**src/rtl/uart_tx_ctrl.sv**
```systemverilog
// UART transmit frame sequencer: start, data, optional parity, stop.
// Drives serializer enable, bit select, TX line, busy and status pulses.
//
// Ports:
//   CLK, RST            bit clock, async active-low reset
//   P_Data, Data_Valid  byte and request from the FIFO side
//   PAR_EN, PAR_TYP     parity enable, 0 even / 1 odd
//   ser_done, ser_data  serializer last-bit flag and current bit
//   ser_en, ser_pdata   serializer shift enable and latched byte
//   TX_OUT, busy        serial line (idle high), frame in progress
//   mux_sel             00 start, 01 data, 10 parity, 11 stop/idle
//   frame_done, tmo_err final-stop pulse, watchdog abort pulse
module uart_tx_ctrl #(
  parameter int DATA_WIDTH = 8,
  parameter int STOP_BITS  = 1,
  parameter int TMO_CYCLES = 16
) (
  input  logic                  CLK,
  input  logic                  RST,
  input  logic [DATA_WIDTH-1:0] P_Data,
  input  logic                  Data_Valid,
  input  logic                  PAR_EN,
  input  logic                  PAR_TYP,
  input  logic                  ser_done,
  input  logic                  ser_data,
  output logic                  ser_en,
  output logic [DATA_WIDTH-1:0] ser_pdata,
  output logic                  TX_OUT,
  output logic                  busy,
  output logic [1:0]            mux_sel,
  output logic                  frame_done,
  output logic                  tmo_err
);

  localparam int TW =
    (TMO_CYCLES > 1) ? $clog2(TMO_CYCLES) : 1;
  localparam logic [TW-1:0] TMO_LAST =
    TW'(TMO_CYCLES - 1);
  localparam logic STOP_LAST = 1'(STOP_BITS - 1);

  typedef enum logic [2:0] {
    S_IDLE,
    S_START,
    S_DATA,
    S_PARITY,
    S_STOP
  } state_e;

  state_e                  state_q, state_d;
  logic [DATA_WIDTH-1:0]   pdata_q, pdata_d;
  logic                    pen_q, pen_d;
  logic                    par_q, par_d;
  logic [TW-1:0]           tmo_q, tmo_d;
  logic                    stop_q, stop_d;
  logic                    terr_q, terr_d;

  logic stop_last;
  logic accept;
  logic tmo_hit;

  assign stop_last = (stop_q == STOP_LAST);
  assign tmo_hit   = (tmo_q == TMO_LAST);
  // New frames are taken in IDLE or at the end
  // of the final stop cycle (back-to-back).
  assign accept = Data_Valid &&
    ((state_q == S_IDLE) ||
     ((state_q == S_STOP) && stop_last));

  always_ff @(posedge CLK or negedge RST) begin
    if (!RST) begin
      state_q <= S_IDLE;
      pdata_q <= '0;
      pen_q   <= 1'b0;
      par_q   <= 1'b0;
      tmo_q   <= '0;
      stop_q  <= 1'b0;
      terr_q  <= 1'b0;
    end else begin
      state_q <= state_d;
      pdata_q <= pdata_d;
      pen_q   <= pen_d;
      par_q   <= par_d;
      tmo_q   <= tmo_d;
      stop_q  <= stop_d;
      terr_q  <= terr_d;
    end
  end

  always_comb begin
    state_d = state_q;
    pdata_d = pdata_q;
    pen_d   = pen_q;
    par_d   = par_q;
    terr_d  = 1'b0;
    unique case (state_q)
      S_IDLE: begin
        if (accept) state_d = S_START;
      end
      S_START: state_d = S_DATA;
      S_DATA: begin
        // ser_done has priority over the watchdog
        if (ser_done) begin
          state_d = pen_q ? S_PARITY : S_STOP;
        end else if (tmo_hit) begin
          state_d = S_STOP;
          terr_d  = 1'b1;
        end
      end
      S_PARITY: state_d = S_STOP;
      S_STOP: begin
        if (stop_last) begin
          state_d = accept ? S_START : S_IDLE;
        end
      end
      default: state_d = S_IDLE;
    endcase
    if (accept) begin
      pdata_d = P_Data;
      pen_d   = PAR_EN;
      par_d   = (^P_Data) ^ PAR_TYP;
    end
    // Counters clear on every entry and only
    // advance while the state is held.
    tmo_d = '0;
    if ((state_q == S_DATA) &&
        (state_d == S_DATA)) begin
      tmo_d = tmo_q + TW'(1);
    end
    stop_d = 1'b0;
    if ((state_q == S_STOP) &&
        (state_d == S_STOP)) begin
      stop_d = stop_q + 1'b1;
    end
  end

  always_comb begin
    busy       = 1'b1;
    ser_en     = 1'b0;
    mux_sel    = 2'b11;
    frame_done = 1'b0;
    unique case (state_q)
      S_IDLE:   busy    = 1'b0;
      S_START:  mux_sel = 2'b00;
      S_DATA: begin
        mux_sel = 2'b01;
        ser_en  = 1'b1;
      end
      S_PARITY: mux_sel = 2'b10;
      S_STOP:   frame_done = stop_last;
      default:  busy    = 1'b0;
    endcase
  end

  always_comb begin
    TX_OUT = 1'b1;
    unique case (mux_sel)
      2'b00:   TX_OUT = 1'b0;
      2'b01:   TX_OUT = ser_data;
      2'b10:   TX_OUT = par_q;
      default: TX_OUT = 1'b1;
    endcase
  end

  assign ser_pdata = pdata_q;
  assign tmo_err   = terr_q;

endmodule

```
**config.mk**
```make
export PLATFORM = ihp-sg13g2
export DESIGN_NAME = uart_tx_ctrl
export DESIGN_NICKNAME = d
export VERILOG_FILES = /design/src/rtl/uart_tx_ctrl.sv
export SDC_FILE = /design/constraint.sdc
export NUM_CORES = 1
export LEC_CHECK = 0
export BUFFER_PORTS_ARGS = -buffer_cell sg13g2_buf_4
export CAP_MARGIN = 20
export CORE_AREA = 22 22 85 88
export CTS_CLUSTER_SIZE = 7
export DETAILED_ROUTE_END_ITERATION = 12
export DIE_AREA = 0 0 107 110
export PLACE_DENSITY = 0.63
export SYNTH_ARGS = -nofsm -noshare
export SYNTH_HDL_FRONTEND = slang
export SYNTH_SLANG_ARGS = --single-unit
```
**constraint.sdc**
```tcl
create_clock -name CLK -period 1 [get_ports CLK]
set_input_delay 0.2 -clock CLK [delete_from_list [all_inputs] [get_ports CLK]]
set_output_delay 0.2 -clock CLK [all_outputs]
set_load 0.005 [all_outputs]
```
==> results.md <==
* Die Height at around 110 um
* Max-slew violations at 0
* CP Class: register to output pin
* Row cnt at 17
* Max Fclk at about 1.1 GHz
* Wirelength per Cell at 24.0 um
* Number of global-route vias before repair at 655
* Share of cells above drive strength 1 at 0.378
* Worst hold slack at 0.189 ns
* Remaining DRCs at 0
* Combinational group share of total power at 0.329
* Max-fanout violation count at 0
* Final setup violation count at 0
* Worst Max-Slew Pin Slew at 0.166 ns
* Max Clock Skew at 0.00567 ns
* Metal2 wire length at 1.31 mm
* Synth top area cells: dfrbpq_1, mux2_1, xnor2_1
* Cell Pwr Density at 1260 nW/um^2
* Crit-path max FO at 8
* IO Port Bufs at 29
* Cell with the most instances after synthesis: dfrbpq_1
* Mapped Area at 1510 um^2
* Sequential share of the synthesized area at 0.583
* Metal3 wire length at 1.36 mm
* Sequential fraction of design power at 0.569
* Via density per instance at 5.28
* Switching pwr at 0.000548 W
* Pint at 0.00200 W
* Worst-Skew Late Latency at 0.19 ns
* CTS clk-pin slew, worst paths at 0.05 ns
* Synth Flop Type: dfrbpq_1
* Synth top cells by count: dfrbpq_1, nor2_1, xnor2_1
* Grt ovf at 0
* Detailed Route Iter0 Violations at 3
* Ys Warns at 1
* Status: finished clean
* Cells after synthesis at 72
* Maximum number of pins on one net before global-route repair at 9
* Clk pwr share at 0.102
* Initial Util at 0.374
* R2R depth at 4
* Vias at 586
* Die area at 11800 um^2
* Final period util at 0.937
* Syn Area/Cell at 21.0 um^2
* Nets at 126
* Root Driver: buf_2
* Tmin final at 0.937 ns
* Reg-to-reg critical path endpoint: ser_pdata[6]
* Critical R2R Launch: state_q[0]
* RSZ-0062 raised after global routing: false
* WL final at 2.67 mm
* Clock buffer count from CTS at 5
* Area share of the largest cell type after synthesis at 0.583
* First-pass GRT wire length at 4.20 mm
* Worst path required time at 0.80 ns
* Layout area overhead at 33.6%
* ANT cells at 0
* Final Hold Fails at 0
* Crit. End Element: output pin
* Critical path startpoint: state_q[0]
* Post-synth cell types at 19
* I/O Pins at 30
* Hold crit path type: primary input to register
* Register area at 885 um^2
* Crit path to: TX_OUT
* Gr usage total at 0.0347
* Num tapcells at 0
* CTS H-tree depth at 2
* Final antenna-violating net count at 0
* Chip width at 107 um
* Post-DP HPWL at 2.18 mm
* Post-CTS setup buffer count at 0
* Synthesized net count at 87
* TritonCTS clock tree: built
* Headroom to the max-slew limit at 0.934
* Crit path DAT at around 0.74 ns
* Area leader, netlist: dfrbpq_1
* Switching share of power at 0.215
* Setup TNS Final at 0 ns
* Core area at between 4000 and 5000 um^2
* Max Cap Viol at 0
* Clock Sinks at 18
* Length of the first detailed-routing pass in iterations at 2
* Top layer used by detailed routing: Metal3
* CP Launch Type: register
* PnR Total Power at 0.00255 W
* Clock Path Buffers at 2
* Leak Pwr at 141 nW
* Max VDD drop at about 6100 uV
* Area occupied by multi-input gates at 619 um^2
* Routability cong. at 0.542
* Cts hold-fix bufs at 0
* Initial antenna violation count at 0
* Fill count at approximately 230
* Seq cells post-synth at 18
* Reg2reg setup slack at 0.14 ns
* Metal4 routed WL at 0 um
-- layout by cell type, fill, tap and decap left out --
| cell type | netlist | layout |
|---|---|---|
| o21ai_1 | 2 | 2 |
| a21o_1 | 1 | 1 |
| inv_1 | 0 | 2 |
| buf_1 | 0 | 2 |
| nand3_1 | 2 | 2 |
| xor2_1 | 3 | 3 |
| nand2b_1 | 6 | 6 |
| mux2_1 | 8 | 8 |
| nand2_2 | 1 | 1 |
| mux2_2 | 1 | 1 |
| buf_2 | 0 | 6 |
| nor2_2 | 1 | 2 |
| nor2_1 | 9 | 8 |
| or2_1 | 1 | 1 |
| nand2_1 | 5 | 5 |
| and2_1 | 1 | 1 |
| dfrbpq_2 | 0 | 2 |
| xnor2_1 | 9 | 9 |
| nand4_1 | 1 | 1 |
| buf_4 | 1 | 30 |
| dfrbpq_1 | 18 | 16 |
| a21oi_1 | 1 | 1 |
| a22oi_1 | 1 | 1 |
-- sequential cells by signal, summed over array words and instances, names as in the netlist --
signal / cells
tmo_err: 1
ser_pdata: 8
tmo_q: 4
pen_q: 1
par_q: 1
state_q: 3
-- power by group through the flow --
stage          combinational [W]  sequential [W]  clock, W
3_5_place_dp            0.000872         0.00145         0
4_1_cts                 0.000856         0.00145  0.000272
3_3_place_gp            0.000864         0.00145         0
5_1_grt                 0.000914         0.00147  0.000296
6_report                0.000837         0.00145  0.000259
2_1_floorplan           0.000386         0.00144         0
-- per-layer routing --
metal / up-vias / GRT usage
Metal2: 255 / 0.0752
Metal5: - / 0
Metal1: 331 / -
Metal3: 0 / 0.0643
Metal4: 0 / 0
-- worst min path at each step --
stage | start | to | slack (ns) | cells after the start
floorplan | par_q | par_q | 0.26 | 2
global placement | par_q | par_q | 0.28 | 2
detailed placement | par_q | par_q | 0.29 | 2
CTS | P_Data[5] | ser_pdata[5] | 0.18 | 2
global route | P_Data[5] | ser_pdata[5] | 0.17 | 2
finish | ser_done | state_q[0] | 0.19 | 3
-- kinds of logic (layout without fill, tap and decap cells) --
kind of cell              after synthesis  count (layout)  share of synthesized area
DFF                                    18              18                      0.583
muxes                                   9               9                      0.109
xor gates and xnor gates               12              12                      0.115
and+or+nand+nor                        27              27                      0.149
buffers and inverters                   1              40                    0.00960
AOI/OAI and AO/OA                       5               5                     0.0336
-- metrics by stage --
step / cell area (um^2) / instances / setup WS, ns / util
2_1_floorplan: 1510 / 72 / 0.210 / -
3_3_place_gp: 1960 / 105 / 0.114 / 0.486
3_5_place_dp: 1960 / 105 / 0.107 / 0.486
4_1_cts: 2020 / 111 / 0.0300 / 0.499
5_1_grt: 2020 / 111 / 0.00171 / 0.500
6_report: 2020 / 111 / 0.0626 / 0.500
-- area by class of cell --
| cell class | count | area share |
|---|---|---|
| multi-input combinational | 53 | 0.306 |
| timing repair buffer | 33 | 0.227 |
| clock buffer | 5 | 0.0225 |
| sequential | 18 | 0.438 |
| clock inverter | 2 | 0.00539 |
-- what timing repair did --
| action | in CTS | in global routing |
|---|---|---|
| endpoints found under the hold margin | 0 | 0 |
| setup endpoints to repair | 2 | 1 |
| gates cloned | 0 | 0 |
| resized for setup | 2 | 1 |
-- critical path, cell delays in order, from the launching register on --
cell and delay [ns]:
dfrbpq_2 0.23, nor2_1 0.08, a22oi_1 0.06, or2_1 0.11
buf_4 0.07
(Power assumes the default switching activity.)
